`config.mk`:
```
export PLATFORM = asap7
export DESIGN_NAME = elevator_flat
export DESIGN_NICKNAME = d
export VERILOG_FILES = /design/src/rtl/elevator_if.sv /design/src/rtl/elevator.sv /design/src/flat_wrapper.sv
export SDC_FILE = /design/constraint.sdc
export NUM_CORES = 1
export LEC_CHECK = 0
export BUFFER_PORTS_ARGS = -buffer_cell BUFx2_ASAP7_75t_R
export CAP_MARGIN = 20
export CORE_MARGIN = 0.75
export CORE_UTILIZATION = 57
export CORNER = BC
export DETAILED_ROUTE_END_ITERATION = 6
export GPL_ROUTABILITY_DRIVEN = 0
export PLACE_DENSITY = 0.9
export SYNTH_ARGS = -nofsm -noshare
export SYNTH_HDL_FRONTEND = slang
export SYNTH_SLANG_ARGS = --single-unit
```
`constraint.sdc`:
```
# times in ps, capacitances in fF
create_clock -name clk -period 230 [get_ports clk]
set_input_delay 46 -clock clk [delete_from_list [all_inputs] [get_ports clk]]
set_output_delay 46 -clock clk [all_outputs]
set_load 5 [all_outputs]
```
`src/rtl/elevator_if.sv`:
```
// elevator_if: command and status signals between the floor-level controller and the car.
interface elevator_if;
  logic       door_open;
  logic [1:0] updown;
  logic       door;
  logic [2:0] floor;
  modport master (output door_open, updown, input door, floor);
  modport slave (input door_open, updown, output door, floor);
endinterface

```
`src/rtl/elevator.sv`:
```
// elevator: cycle-accurate single car with one floor position counter and one door mechanism.
module elevator #(
  parameter int NUM_FLOORS  = 8,
  parameter int FLOOR_TICKS = 10,
  parameter int DOOR_TICKS  = 5,
  parameter int RESET_FLOOR = 0
) (
  input logic       clk,
  input logic       rst,
  elevator_if.slave bus
);
  typedef enum logic [2:0] {IDLE, MOVING_UP, MOVING_DOWN, DOOR_OPENING, DOOR_OPEN, DOOR_CLOSING} state_t;
  localparam logic [2:0]  TOP       = 3'(NUM_FLOORS - 1);
  localparam logic [2:0]  RST_FLOOR = 3'(RESET_FLOOR);
  localparam logic [15:0] FT_M1     = 16'(FLOOR_TICKS - 1);
  localparam logic [15:0] DT        = 16'(DOOR_TICKS);
  // The edge that accepts a door request already counts as the first opening tick.
  localparam state_t      OPEN_ST   = DOOR_TICKS == 1 ? DOOR_OPEN : DOOR_OPENING;
  localparam logic [15:0] OPEN_T    = DOOR_TICKS == 1 ? 16'd0 : 16'd1;
  state_t      state, state_n;
  logic [15:0] timer, timer_n, close_k;
  logic [2:0]  floor, floor_n;
  logic        door, up_ok, dn_ok, go_up, go_dn;
  assign bus.floor = floor;
  assign bus.door  = door;
  always_ff @(posedge clk) begin
    if (rst) begin
      state <= IDLE;
      timer <= '0;
      floor <= RST_FLOOR;
      door  <= 1'b0;
    end else begin
      state <= state_n;
      timer <= timer_n;
      floor <= floor_n;
      door  <= state_n == DOOR_OPEN;
    end
  end
  // A moving car with timer 0 carries no partial progress, so it may start either way like IDLE.
  always_comb begin
    state_n = state;
    timer_n = timer;
    floor_n = floor;
    up_ok   = bus.updown == 2'b01 && floor != TOP;
    dn_ok   = bus.updown == 2'b10 && floor != 3'd0;
    go_up   = up_ok && !(state == MOVING_DOWN && timer != '0);
    go_dn   = dn_ok && !(state == MOVING_UP && timer != '0);
    close_k = state == DOOR_OPEN ? DT : timer;
    case (state)
      IDLE, MOVING_UP, MOVING_DOWN: begin
        if (bus.door_open) begin
          state_n = OPEN_ST;
          timer_n = OPEN_T;
        end else if ((go_up || go_dn) && timer == FT_M1) begin
          floor_n = go_up ? floor + 3'd1 : floor - 3'd1;
          timer_n = '0;
          state_n = go_up ? (floor_n != TOP ? MOVING_UP : IDLE) : (floor_n != 3'd0 ? MOVING_DOWN : IDLE);
        end else if (go_up || go_dn) begin
          timer_n = timer + 16'd1;
          state_n = go_up ? MOVING_UP : MOVING_DOWN;
        end else begin
          state_n = IDLE;
          timer_n = '0;
        end
      end
      // Closing takes as many edges as were spent opening (full DOOR_TICKS from fully open).
      DOOR_OPENING, DOOR_OPEN: begin
        if (!bus.door_open) begin
          state_n = close_k <= 16'd1 ? IDLE : DOOR_CLOSING;
          timer_n = close_k <= 16'd1 ? '0 : close_k - 16'd2;
        end else if (state == DOOR_OPENING) begin
          state_n = timer == DT - 16'd1 ? DOOR_OPEN : DOOR_OPENING;
          timer_n = timer == DT - 16'd1 ? '0 : timer + 16'd1;
        end
      end
      DOOR_CLOSING: begin
        if (bus.door_open) begin
          state_n = OPEN_ST;
          timer_n = OPEN_T;
        end else begin
          state_n = timer == '0 ? IDLE : DOOR_CLOSING;
          timer_n = timer == '0 ? '0 : timer - 16'd1;
        end
      end
      default: begin
        state_n = IDLE;
        timer_n = '0;
      end
    endcase
  end
endmodule

```
`src/flat_wrapper.sv`:
```
// flat-port wrapper written by rule: the top's interface ports become plain ports
module elevator_flat 
#(
  parameter int NUM_FLOORS  = 8,
  parameter int FLOOR_TICKS = 10,
  parameter int DOOR_TICKS  = 5,
  parameter int RESET_FLOOR = 0
)
  (clk, rst, bus_door_open, bus_updown, bus_door, bus_floor);
  elevator_if bus_i ();
  input logic clk;
  input logic rst;
  input wire logic [$bits(bus_i.door_open)-1:0] bus_door_open;
  input wire logic [$bits(bus_i.updown)-1:0] bus_updown;
  output wire logic [$bits(bus_i.door)-1:0] bus_door;
  output wire logic [$bits(bus_i.floor)-1:0] bus_floor;
  assign bus_i.door_open = bus_door_open;
  assign bus_i.updown = bus_updown;
  assign bus_door = bus_i.door;
  assign bus_floor = bus_i.floor;
  elevator #(.NUM_FLOORS(NUM_FLOORS), .FLOOR_TICKS(FLOOR_TICKS), .DOOR_TICKS(DOOR_TICKS), .RESET_FLOOR(RESET_FLOOR)) u_core (.clk(clk), .rst(rst), .bus(bus_i));
endmodule
```
`asap7_excerpts/config.mk`:
```
# Excerpt of asap7/config.mk
# The design's config.mk overrides what is set with ?=.
export DONT_USE_CELLS          = *x1p*_ASAP7* *xp*_ASAP7*
export DONT_USE_CELLS          += SDF* ICG*
export IO_PLACER_H             ?= M4
export IO_PLACER_V             ?= M5
export MIN_ROUTING_LAYER       ?= M2
export MIN_CLK_ROUTING_LAYER   ?= M4
export MAX_ROUTING_LAYER       ?= M7
```
`asap7_excerpts/tech.lef`:
```
# Excerpt of asap7/lef/asap7_tech_1x_201209.lef
LAYER M2
  TYPE ROUTING ;
  DIRECTION HORIZONTAL ;
  WIDTH 0.018 ;
  PITCH 0.045 0.036 ;
END M2
LAYER M3
  TYPE ROUTING ;
  DIRECTION VERTICAL ;
  PITCH 0.036 ;
  WIDTH 0.018 ;
END M3
LAYER M4
  TYPE ROUTING ;
  DIRECTION HORIZONTAL ;
  PITCH 0.048 ;
  WIDTH 0.024 ;
END M4
LAYER M5
  TYPE ROUTING ;
  DIRECTION VERTICAL ;
  PITCH 0.048 ;
  WIDTH 0.024 ;
END M5
LAYER M6
  TYPE ROUTING ;
  DIRECTION HORIZONTAL ;
  PITCH 0.064 ;
  WIDTH 0.032 ;
END M6
LAYER M7
  TYPE ROUTING ;
  DIRECTION VERTICAL ;
  PITCH 0.064 ;
  WIDTH 0.032 ;
  TYPE ROUTING ;
  DIRECTION VERTICAL ;
END M7
# Excerpt of asap7/lef/asap7sc7p5t_28_R_1x_220121a.lef
SITE asap7sc7p5t
  CLASS CORE ;
  SIZE 0.054 BY 0.270 ;
END asap7sc7p5t
```
`asap7_excerpts/setRC.tcl`:
```
# Excerpt of asap7/setRC.tcl
# kohm/um and fF/um, for estimates until the routed wires are extracted.
set_layer_rc -layer M2 -resistance 4.62311E-02 -capacitance 1.84542E-01
set_layer_rc -layer M3 -resistance 3.63251E-02 -capacitance 1.53955E-01
set_layer_rc -layer M4 -resistance 2.03083E-02 -capacitance 1.89434E-01
set_layer_rc -layer M5 -resistance 1.93005E-02 -capacitance 1.71593E-01
set_layer_rc -layer M6 -resistance 1.18619E-02 -capacitance 1.76146E-01
set_layer_rc -layer M7 -resistance 1.25311E-02 -capacitance 1.47030E-01
set_wire_rc -signal -resistance 3.23151E-02 -capacitance 1.73323E-01
set_wire_rc -clock -resistance 5.13971E-02 -capacitance 1.44549E-01
```
`asap7_excerpts/cells.lib`:
```
/* Parts of the Liberty data used for synthesis and timing (excerpt, values as in the source).
   Cells: for some kinds of gate, the type with the most total area after synthesis (run 1). It also
   covers part of the worst setup path after synthesis (run 1). Some of that path's arcs have their
   delay table, in full. Units and nominal conditions, the same in each file, are given once.
   Everything else is left out. */
/* asap7/lib/NLDM/asap7sc7p5t_AO_RVT_FF_nldm_211120.lib.gz */
library (asap7sc7p5t_AO_RVT_FF_nldm_211120) {
  delay_model : table_lookup;
  capacitive_load_unit (1,ff);
  leakage_power_unit : "1pW";
  time_unit : "1ps";
  voltage_unit : "1V";
  input_threshold_pct_fall : 50;
  input_threshold_pct_rise : 50;
  nom_temperature : 0;
  nom_voltage : 0.77;
  output_threshold_pct_fall : 50;
  output_threshold_pct_rise : 50;
  slew_lower_threshold_pct_fall : 10;
  slew_lower_threshold_pct_rise : 10;
  slew_upper_threshold_pct_fall : 90;
  slew_upper_threshold_pct_rise : 90;
  operating_conditions (PVT_0P77V_0C) {
    process : 1;
    temperature : 0;
    voltage : 0.77;
  }
  lu_table_template (delay_template_7x7_x1) {
    variable_1 : input_net_transition;
    variable_2 : total_output_net_capacitance;
  }
  cell (AO21x1_ASAP7_75t_R) {
    area : 0.08748;
    leakage_power () {
      value : 82.0151;
    }
    pin (Y) {
      direction : output;
      function : "(A1 * A2) + (B)";
      timing () {
        related_pin : "A1";
        timing_sense : positive_unate;
        timing_type : combinational;
        cell_fall (delay_template_7x7_x1) {
          index_1 ("5, 10, 20, 40, 80, 160, 320");
          index_2 ("0.72, 1.44, 2.88, 5.76, 11.52, 23.04, 46.08");
          values ( \
            "14.2571, 16.4411, 20.2241, 27.1479, 40.5492, 67.1766, 120.356", \
            "15.7496, 17.9323, 21.7202, 28.649, 42.0583, 68.6894, 121.87", \
            "18.6259, 20.8265, 24.6215, 31.5558, 44.9752, 71.6158, 124.8", \
            "22.8343, 25.0844, 28.9883, 36.0342, 49.4996, 76.1285, 129.303", \
            "28.8652, 31.261, 35.103, 42.2648, 55.7363, 82.5066, 135.692", \
            "37.7409, 40.306, 44.4185, 51.5643, 65.0574, 91.8543, 145.171", \
            "51.3679, 54.197, 58.655, 65.942, 79.5256, 106.239, 159.547" \
          );
        }
      }
    }
    pin (A1) {
      direction : input;
      capacitance : 0.620008;
      rise_capacitance : 0.620008;
      fall_capacitance : 0.611597;
    }
    pin (A2) {
      direction : input;
      capacitance : 0.634173;
      rise_capacitance : 0.634173;
      fall_capacitance : 0.634001;
    }
    pin (B) {
      direction : input;
      capacitance : 0.634463;
      rise_capacitance : 0.626818;
      fall_capacitance : 0.634463;
    }
  }
}
/* asap7/lib/NLDM/asap7sc7p5t_SIMPLE_RVT_FF_nldm_211120.lib.gz */
library (asap7sc7p5t_SIMPLE_RVT_FF_nldm_250407) {
  cell (XNOR2x2_ASAP7_75t_R) {
    area : 0.16038;
    cell_leakage_power : 154.365;
    leakage_power () {
      value : 154.365;
    }
    pin (Y) {
      direction : output;
      function : "(A * B) + (!A * !B)";
    }
    pin (A) {
      direction : input;
      capacitance : 1.08224;
      rise_capacitance : 1.07583;
      fall_capacitance : 1.08224;
    }
    pin (B) {
      direction : input;
      capacitance : 1.01434;
      rise_capacitance : 1.01434;
      fall_capacitance : 0.918217;
    }
  }
}
/* asap7/lib/NLDM/asap7sc7p5t_SEQ_RVT_FF_nldm_220123.lib */
library (asap7sc7p5t_SEQ_RVT_FF_nldm_220123) {
  lu_table_template (delay_template_7x7) {
    variable_1 : input_net_transition;
    variable_2 : total_output_net_capacitance;
  }
  cell (DFFHQNx1_ASAP7_75t_R) {
    area : 0.2916;
    leakage_power () {
      value : 150.698;
    }
    pin (QN) {
      direction : output;
      function : "IQN";
      timing () {
        related_pin : "CLK";
        timing_sense : non_unate;
        timing_type : rising_edge;
        cell_rise (delay_template_7x7) {
          index_1 ("5, 10, 20, 40, 80, 160, 320");
          index_2 ("0.72, 1.44, 2.88, 5.76, 11.52, 23.04, 46.08");
          values ( \
            "33.7549, 37.0862, 42.5329, 51.6495, 67.6078, 98.0141, 158.312", \
            "35.3278, 38.6193, 44.0722, 53.2093, 69.1807, 99.5755, 159.863", \
            "37.8917, 41.225, 46.6707, 55.7888, 71.7458, 102.15, 162.447", \
            "41.5975, 44.9369, 50.3807, 59.4977, 75.4545, 105.863, 166.15", \
            "46.4214, 49.7606, 55.2055, 64.3239, 80.2705, 110.691, 170.977", \
            "52.6827, 56.0193, 61.4665, 70.5944, 86.5556, 116.977, 177.287", \
            "60.1412, 63.481, 68.9239, 78.0464, 94.0076, 124.42, 184.711" \
          );
        }
      }
    }
    pin (CLK) {
      direction : input;
      capacitance : 0.52201;
      rise_capacitance : 0.517449;
      fall_capacitance : 0.52201;
    }
    pin (D) {
      direction : input;
      capacitance : 0.62135;
      rise_capacitance : 0.62135;
      fall_capacitance : 0.619256;
    }
    ff (IQN,IQNN) {
      clocked_on : "CLK";
      next_state : "!D";
    }
  }
}
```
* The excerpt's cells in the synthesized netlist (run 1) *
instances and area
  cell type                      number  total area (um2)
  DFFHQNx1                       23      6.707
  XNOR2x2                        18      2.887
  AO21x1                         24      2.100
  types not in the excerpt (36)  250     26.171
  total                          315     37.864

* Cell delays on the worst setup path before layout (run 1) *
OpenSTA, ideal clock, no wires.

launch
  path kind = register -> register
  launch clock arrival = 0.0 ps

arc by arc
  cell type  timing arc  edge in and out  slew at the input (ps)  fanout  load (fF)  arc delay (ps)
  DFFHQNx1   CLK to QN   rise to rise     0.0                     1       1.33       35.1
  BUFx6f     A to Y      rise to rise     16.7                    9       7.77       17.2
  AND4x1     D to Y      rise to rise     11.3                    1       1.33       24.7
  BUFx6f     A to Y      rise to rise     14.3                    9       6.96       16.1
  AND4x1     D to Y      rise to rise     10.5                    1       1.33       24.6
  BUFx6f     A to Y      rise to rise     14.3                    8       6.80       16.1
  OAI21x1    A1 to Y     rise to fall     10.3                    7       4.92       15.4
  AO21x1     A1 to Y     fall to fall     27.1                    1       1.33       22.0
  BUFx6f     A to Y      fall to fall     10.5                    10      9.15       16.8
  NAND2x2    A to Y      fall to rise     11.2                    5       2.56       11.3
  OA211x2    A1 to Y     rise to rise     15.2                    1       0.62       20.6

end of the path
  data arrival time = 219.9 ps
  data required time = 214.8 ps
  setup slack = -5.1 ps

==> flow_results.xml, run 1 <==
<?xml version="1.0" encoding="UTF-8"?>
<metrics>
  <group name="run_status">
    <metric name="outcome" unit="">finished, final reports clean</metric>
  </group>
  <group name="synth">
    <metric name="post-synth-top-area-fraction" unit="%">17.71</metric>
    <metric name="synth_most_common_cell" unit="">AO21x1_ASAP7_75t_R</metric>
    <metric name="syn_nets" unit="">320</metric>
    <metric name="sequential_element_share_of_the_synthesized_area" unit="%">17.71</metric>
    <metric name="synthesis.area_per_instance" unit="um2">0.1202</metric>
    <metric name="async_set_reset_flop_share_out_of_synthesis" unit="%">0</metric>
    <metric name="synth_seq_cells" unit="">23</metric>
    <metric name="synthFlopType" unit="">DFFHQNx1_ASAP7_75t_R</metric>
    <metric name="synthDominantAreaCellType" unit="">DFFHQNx1_ASAP7_75t_R</metric>
    <metric name="synth.cell_area" unit="um2">37.86</metric>
    <metric name="ys_top_cells_by_area" unit="">DFFHQNx1_ASAP7_75t_R 18%, XNOR2x2_ASAP7_75t_R 7.6%, AO21x1_ASAP7_75t_R 5.5%</metric>
    <metric name="synth_common_cells" unit="">24 x AO21x1_ASAP7_75t_R, 23 x DFFHQNx1_ASAP7_75t_R, 18 x XNOR2x2_ASAP7_75t_R</metric>
    <metric name="yosysUniqueCellTypes" unit="">39</metric>
    <metric name="yosysWarningCount" unit="">1</metric>
    <metric name="netlist_instances" unit="">315</metric>
  </group>
  <group name="pwr">
    <metric name="power.leakage" unit="nW">34.91</metric>
    <metric name="power_per_cell_area" unit="nW/um2">7915</metric>
    <metric name="post-layout-total-power" unit="mW">0.3417</metric>
    <metric name="power.ir.vdd_worst" unit="mV">2.452</metric>
  </group>
  <group name="sta">
    <metric name="totalNegativeSetupSlack" unit="ps">0</metric>
    <metric name="period_needed" unit="ps">229.4</metric>
    <metric name="fin_crit_sh" unit="%">99.75</metric>
    <metric name="finalHoldViolCount" unit="">0</metric>
    <metric name="setup-violations-final" unit="">0</metric>
    <metric name="maxSlewHeadroom" unit="%">77.46</metric>
    <metric name="highest_achievable_clock_rate" unit="GHz">4.359</metric>
    <metric name="worst_clock_skew" unit="ps">3.446</metric>
    <metric name="finalMaxSlewViolations" unit="">0</metric>
    <metric name="worst_slew_pin_slew" unit="ps">72.14</metric>
    <metric name="rsz_0062_raised_after_global_routing" unit="">yes</metric>
  </group>
  <group name="cts">
    <metric name="cts_tree" unit="">done</metric>
    <metric name="total_number_of_clock_tree_sinks" unit="">23</metric>
    <metric name="cts-root-buf" unit="">BUFx2_ASAP7_75t_R</metric>
    <metric name="worstSkewPairLatency" unit="ps">38</metric>
    <metric name="cts_buffer_depth" unit="">2</metric>
    <metric name="clkSlewWorstSetupHoldPaths" unit="ps">34</metric>
    <metric name="tritoncts.num_buffers" unit="">3</metric>
    <metric name="cts.htree.levels" unit="">1</metric>
  </group>
  <group name="critical_path">
    <metric name="largest_stage_delay_on_the_critical_path" unit="ps">43</metric>
    <metric name="sort_of_element_at_the_end_of_the_critical_path" unit="">register</metric>
    <metric name="critical_path_buf_inv_count" unit="">2</metric>
    <metric name="timing.critical_path.required" unit="ps">257</metric>
    <metric name="startpoint_type" unit="">register</metric>
    <metric name="crit_type" unit="">register to register</metric>
    <metric name="data_arrival_critical_path" unit="ps">256</metric>
    <metric name="path_max_fanout" unit="">4</metric>
    <metric name="cp_top_family" unit="">simple AND/OR/NAND/NOR gates</metric>
    <metric name="cell_chain_of_the_critical_path" unit="">BUFx3, OR4x2, OR3x1, BUFx3, OR3x1, XNOR2x2, AO21x1, AOI221x1</metric>
    <metric name="critPathSlowestCell" unit="">DFFHQNx1_ASAP7_75t_R</metric>
  </group>
  <group name="floorplanning">
    <metric name="die_w" unit="um">9.650</metric>
    <metric name="num_io_pins" unit="">9</metric>
    <metric name="chipHeight" unit="um">9.650</metric>
    <metric name="rows" unit="">29</metric>
    <metric name="design.die.area" unit="um2">93.12</metric>
    <metric name="floorplan.core_area" unit="um2">63.42</metric>
    <metric name="initial_core_util" unit="%">59.70</metric>
  </group>
  <group name="placement">
    <metric name="place.port_buffers" unit="">8</metric>
    <metric name="detailedPlacementHpwl" unit="um">625.9</metric>
  </group>
  <group name="layout">
    <metric name="share_of_cells_above_drive_strength_1" unit="%">45.45</metric>
    <metric name="nFillCells" unit="">314</metric>
    <metric name="antenna_cells_inserted" unit="">0</metric>
    <metric name="final_core_utilization" unit="%">68.07</metric>
    <metric name="finish.net_count" unit="">358</metric>
    <metric name="area_delta_synth_final" unit="%">14.02</metric>
  </group>
  <group name="drt">
    <metric name="final_antenna_net_count" unit="">0</metric>
    <metric name="dr.pass1.iters" unit="">4</metric>
    <metric name="drt_drc_violations_left" unit="">0</metric>
    <metric name="vias" unit="">3243</metric>
    <metric name="detail_route.wl_per_cell" unit="um">2.073</metric>
    <metric name="drt-total-wl" unit="um">850</metric>
    <metric name="via_per_inst" unit="">7.910</metric>
    <metric name="initial_drc_count" unit="">81</metric>
  </group>
  <group name="global_routing">
    <metric name="pin_count_of_the_biggest_net_entering_global_routing" unit="">21</metric>
    <metric name="global_route.overflow_total" unit="">0</metric>
    <metric name="wire_length_of_the_first_global_routing_pass" unit="um">1320</metric>
    <metric name="globalRouteTotalUtil" unit="%">11.46</metric>
    <metric name="grt_pass1_vias" unit="">2799</metric>
  </group>
  <group name="worst_hold_path">
    <metric name="hold_class" unit="">input pin to register</metric>
  </group>
  <group name="job">
    <metric name="cap_viol_max_count" unit="">0</metric>
  </group>
</metrics>
worst reg2reg max path, stage delays in order (launching register included):
cell and delay (ps):
DFFHQNx1_ASAP7_75t_R 43, BUFx3_ASAP7_75t_R 17, OR4x2_ASAP7_75t_R 37, OR3x1_ASAP7_75t_R 30, BUFx3_ASAP7_75t_R 18, OR3x1_ASAP7_75t_R 23
XNOR2x2_ASAP7_75t_R 21, AO21x1_ASAP7_75t_R 18, AOI221x1_ASAP7_75t_R 11
cell usage in the layout (no fill, tap or decap), drive strengths merged, types with 4 or more instances in the layout:
| master | instances |
|---|---|
| AND3 | 17 |
| OA211 | 13 |
| AO21 | 24 |
| DFFHQN | 23 |
| AO22 | 4 |
| AO221 | 5 |
| OAI21 | 9 |
| XNOR2 | 19 |
| AND5 | 8 |
| AND2 | 17 |
| NAND2 | 15 |
| INV | 16 |
| BUF | 68 |
| AND4 | 14 |
| AOI221 | 6 |
| OR4 | 9 |
| OR2 | 9 |
| OA21 | 13 |
| AOI211 | 4 |
| XOR2 | 11 |
| AOI21 | 12 |
| NOR2 | 9 |
| OR3 | 18 |
path summary, 6_finish.rpt:
check	start	to	slack [ps]	depth (start not counted)
hold / removal	rst	u_core.timer[13]	30	2
hold reg to reg	u_core.timer[6]	u_core.timer[6]	62	2
setup / recovery	u_core.timer[0]	u_core.timer[13]	0.6	8
setup reg to reg	u_core.timer[0]	u_core.timer[13]	0.6	8
flip-flops by register name, summed over array words and instances (netlist names):
register	count
u_core.bus.floor	3
u_core.state	3
u_core.timer	16
u_core.bus.door	1
cells by family after synthesis:
| group | Yosys count | synth area share, % |
|---|---|---|
| flops | 23 | 17.71 |
| xor+xnor | 30 | 12.75 |
| buf+inv | 47 | 9.318 |
| simple gates | 119 | 29.80 |
| compound gates | 96 | 30.42 |
area by class of cell:
type / count / area, um2 / share of cell area, %
clock buffers: 4 / 0.4520 / 1.047
well taps: 58 / 1.691 / 3.918
repair buffers: 64 / 5.774 / 13.37
flip-flops and latches: 23 / 6.707 / 15.54
inverters: 16 / 0.6998 / 1.621
multi-input cells: 245 / 27.85 / 64.51
metal layers:
metal / up-vias / wire (um) / track usage (%)
M6: 0 / 0 / 0
M3: 277 / 430 / 23.74
M7: - / 0 / 0
M2: 1708 / 304 / 26.47
M4: 28 / 98 / 2.632
M5: 0 / 16 / 2.275
M1: 1230 / - / -
through the flow:
stage,cell area [um2],instances,hold WS (ps),worst slack [ps]
2_1_floorplan,37.86,315,52.69,-3.130
3_3_place_gp,41.63,396,56.78,5.865
3_5_place_dp,41.63,396,59.21,2.530
4_1_cts,42.18,401,29.32,1.811
5_1_grt,43.17,410,31.27,-1.656
6_report,43.17,410,30.07,0.5705
repair_timing:
item                                   in CTS  in global routing
setup buffers                               1                  9
hold buffers                                0                  0
pin swaps                                   1                  5
setup endpoints to repair                   2                  4
endpoints found under the hold margin       0                  0
gates resized for setup                     1                  3
where the power goes:
| group | switching [mW] | internal, mW | leakage [nW] | total, mW |
|---|---|---|---|---|
| Sequential | 0.00172 | 0.152 | 3.78 | 0.153 |
| Clock | 0.0537 | 0.0476 | 0.359 | 0.101 |
| Combinational | 0.0429 | 0.0442 | 30.8 | 0.0871 |
| Total | 0.0983 | 0.243 | 34.9 | 0.342 |
No activity file was read; power rests on OpenSTA's default activity.
==> run 2: changes to the inputs <==
Settings changed: CORE_UTILIZATION 57 to 63, PLACE_DENSITY 0.9 to 0.94.
Clock period 230 ps to 225 ps, I/O delays scaled along.
==> run 2 against run 1 <==
The flow now finishes with violations (negative setup slack). Largest cell class unchanged. Non-clock buffer count rose by 6. Critical path type unchanged. Cell count up 0.98%. First-iteration DRC count is 17% lower. Routed wire length up 9.4%. Critical endpoint is now u_core.timer[6]. Worst hold slack got worse by 3.2 ps. Count of clock-buffer cells in the layout is the same. Clock skew down 0.57 ps. Sequential share of layout area shrank 0.24 points. Clock power down 25%.
==> flow_results.xml, run 2 (synthesized netlist as in run 1, its figures left out) <==
<?xml version="1.0" encoding="UTF-8"?>
<metrics>
  <group name="layout">
    <metric name="regMostFlops" unit="">u_core.timer</metric>
    <metric name="finish.net_count" unit="">364</metric>
    <metric name="final-instance-count-excl-fill" unit="">414</metric>
    <metric name="layout_top_registers" unit="">u_core.timer x16, u_core.bus.floor x3, u_core.state x3</metric>
    <metric name="most-common-layout-cells" unit="">53 x BUFx3_ASAP7_75t_R, 24 x AO21x1_ASAP7_75t_R, 23 x DFFHQNx1_ASAP7_75t_R</metric>
    <metric name="antenna_cells_inserted" unit="">0</metric>
    <metric name="area_delta_synth_final" unit="%">15.83</metric>
    <metric name="largest_reg_flops" unit="">16</metric>
    <metric name="most_common_cell_after_layout_fill_and_taps_aside" unit="">BUFx3_ASAP7_75t_R</metric>
    <metric name="share_of_cells_above_drive_strength_1" unit="%">46.37</metric>
  </group>
  <group name="cts">
    <metric name="cts_buffer_depth" unit="">2</metric>
    <metric name="number_of_buffers_inserted_by_hold_repair_at_cts" unit="">0</metric>
    <metric name="clkSlewWorstSetupHoldPaths" unit="ps">31</metric>
    <metric name="cts_tree" unit="">done</metric>
    <metric name="cts-root-buf" unit="">BUFx2_ASAP7_75t_R</metric>
    <metric name="worstSkewPairLatency" unit="ps">38</metric>
    <metric name="cts.htree.levels" unit="">1</metric>
    <metric name="total_number_of_clock_tree_sinks" unit="">23</metric>
    <metric name="tritoncts.num_buffers" unit="">3</metric>
  </group>
  <group name="sta">
    <metric name="period_needed" unit="ps">226.0</metric>
    <metric name="hold_slack" unit="ps">26.92</metric>
    <metric name="rsz_0062_raised_after_global_routing" unit="">yes</metric>
    <metric name="worst_slew_pin_slew" unit="ps">69.36</metric>
    <metric name="setup-violations-final" unit="">1</metric>
    <metric name="finalHoldViolCount" unit="">0</metric>
    <metric name="worst_slack" unit="ps">-0.9861</metric>
    <metric name="fin_crit_sh" unit="%">100.4</metric>
    <metric name="finalMaxSlewViolations" unit="">0</metric>
    <metric name="worst_clock_skew" unit="ps">2.881</metric>
    <metric name="highest_achievable_clock_rate" unit="GHz">4.425</metric>
    <metric name="maxSlewHeadroom" unit="%">78.32</metric>
  </group>
  <group name="pwr">
    <metric name="power.ir.vdd_worst" unit="mV">2.186</metric>
    <metric name="power_frac_comb" unit="%">28.6</metric>
    <metric name="netSwitchingPower" unit="mW">0.09963</metric>
    <metric name="internal_power" unit="mW">0.2253</metric>
    <metric name="power_per_cell_area" unit="nW/um2">7409</metric>
    <metric name="p_seq_share" unit="%">48.1</metric>
    <metric name="power_frac_clock" unit="%">23.3</metric>
    <metric name="p_sw_share" unit="%">30.66</metric>
    <metric name="power.leakage" unit="nW">36.19</metric>
  </group>
  <group name="floorplanning">
    <metric name="floorplan.core_area" unit="um2">58.38</metric>
    <metric name="initial_core_util" unit="%">64.86</metric>
    <metric name="chipHeight" unit="um">9.252</metric>
    <metric name="die_w" unit="um">9.252</metric>
    <metric name="num_io_pins" unit="">9</metric>
    <metric name="design.die.area" unit="um2">85.60</metric>
    <metric name="rows" unit="">28</metric>
  </group>
  <group name="drt">
    <metric name="via_per_inst" unit="">8.169</metric>
    <metric name="dr.pass1.iters" unit="">4</metric>
    <metric name="final_antenna_net_count" unit="">0</metric>
    <metric name="drt_drc_violations_left" unit="">0</metric>
    <metric name="detail_route.wl_per_cell" unit="um">2.246</metric>
    <metric name="vias" unit="">3382</metric>
    <metric name="initial_drc_count" unit="">67</metric>
    <metric name="drt-total-wl" unit="um">930</metric>
  </group>
  <group name="critical_path">
    <metric name="critical_path.startpoint" unit="">u_core.timer[0]</metric>
    <metric name="data_arrival_critical_path" unit="ps">252</metric>
    <metric name="sort_of_element_at_the_end_of_the_critical_path" unit="">register</metric>
    <metric name="minimum_setup_slack_among_reg_to_reg_paths" unit="ps">-1</metric>
    <metric name="path_max_fanout" unit="">7</metric>
    <metric name="startpoint_type" unit="">register</metric>
    <metric name="timing.rr.start" unit="">u_core.timer[0]</metric>
    <metric name="crit_type" unit="">register to register</metric>
    <metric name="timing.critical_path.required" unit="ps">251</metric>
    <metric name="rr_worst_depth" unit="">7</metric>
  </group>
  <group name="worst_hold_path">
    <metric name="hp_start" unit="">rst</metric>
    <metric name="holdPathStages" unit="">2</metric>
    <metric name="hold_class" unit="">input pin to register</metric>
  </group>
  <group name="placement">
    <metric name="detailedPlacementHpwl" unit="um">665.7</metric>
    <metric name="place.detailed.instances" unit="">405</metric>
    <metric name="place.port_buffers" unit="">8</metric>
  </group>
  <group name="global_routing">
    <metric name="pin_count_of_the_biggest_net_entering_global_routing" unit="">13</metric>
    <metric name="global_route.overflow_total" unit="">0</metric>
    <metric name="globalRouteTotalUtil" unit="%">12.50</metric>
    <metric name="wire_length_of_the_first_global_routing_pass" unit="um">1401</metric>
    <metric name="grt_pass1_vias" unit="">2949</metric>
  </group>
  <group name="run_status">
    <metric name="outcome" unit="">finished with violations</metric>
    <metric name="violations" unit="">negative setup slack</metric>
  </group>
  <group name="job">
    <metric name="cap_viol_max_count" unit="">0</metric>
  </group>
</metrics>
-- run 2: changes by cell type in the layout (fill, tap and decap cells not counted), moves of 2 or more --
cell / before / now
AND2x2_ASAP7_75t_R: 17 / 14
AND2x4_ASAP7_75t_R: 0 / 3
BUFx6f_ASAP7_75t_R: 5 / 8
BUFx3_ASAP7_75t_R: 51 / 53
-- run 2: path summary, 6_finish.rpt --
path,endpoint
worst max-delay path,u_core.timer[6]
worst min-delay path,u_core.timer[6]
worst max register to register,u_core.timer[6]
worst min register to register,u_core.timer[13]
-- run 2: through the flow --
stage / total power, mW / cell area [um2] / utilization, % / setup WS, ps / setup TNS (ps)
6_report: 0.3249 / 43.86 / 75.12 / -0.9861 / -0.9861
4_1_cts: 0.3202 / 43.03 / 73.70 / 0.3536 / 0
3_3_place_gp: 0.2489 / 42.66 / 73.08 / 2.028 / 0
3_5_place_dp: 0.2506 / 42.66 / 73.08 / -1.135 / -1.554
5_1_grt: 0.3315 / 43.86 / 75.12 / -5.313 / -10.07
2_1_floorplan: 0.2372 / 37.88 / - / -8.120 / -59.78
-- run 2: timing repair --
item,in CTS,in global routing
pin swaps,0,4
setup buffers,0,4
gates cloned,0,1
endpoints found under the setup margin,1,11
resized for setup,2,8
-- run 2: metal layers --
metal / vias up / share of wire, % / GRT usage, % / wire (um)
M7: - / 0 / 0 / 0
M6: 0 / 0 / 0 / 0
M5: 0 / 2.0 / 2.178 / 19
M4: 20 / 15 / 2.174 / 137
M3: 326 / 53 / 27.59 / 494
M2: 1795 / 30 / 27.81 / 278
M1: 1241 / - / - / -
-- run 2: critical path, cell delays in order, from the launching register on --
cell and delay (ps):
DFFHQNx1_ASAP7_75t_R 50, AND4x1_ASAP7_75t_R 30, AND4x2_ASAP7_75t_R 39, OAI21x1_ASAP7_75t_R 16, AO21x1_ASAP7_75t_R 24, BUFx6f_ASAP7_75t_R 16, OA211x2_ASAP7_75t_R 24, AOI211x1_ASAP7_75t_R 11
-- run 2: cell type report --
class	instances	area, um2
Timing Repair Buffer	70	6.503
Multi-Input combinational cell	245	28.02
Tap cell	56	1.633
Sequential cell	23	6.707
Inverter	16	0.6998
Clock buffer	4	0.2916
Fill cell	259	14.52
-- run 2: power groups by stage --
stage / logic, mW / clock network [mW] / registers [mW]
floorplan: 0.0754 / 0 / 0.162
global placement: 0.0866 / 0 / 0.162
detailed placement: 0.0882 / 0 / 0.162
CTS: 0.0889 / 0.0750 / 0.156
global route: 0.0950 / 0.0799 / 0.157
finish: 0.0928 / 0.0758 / 0.156
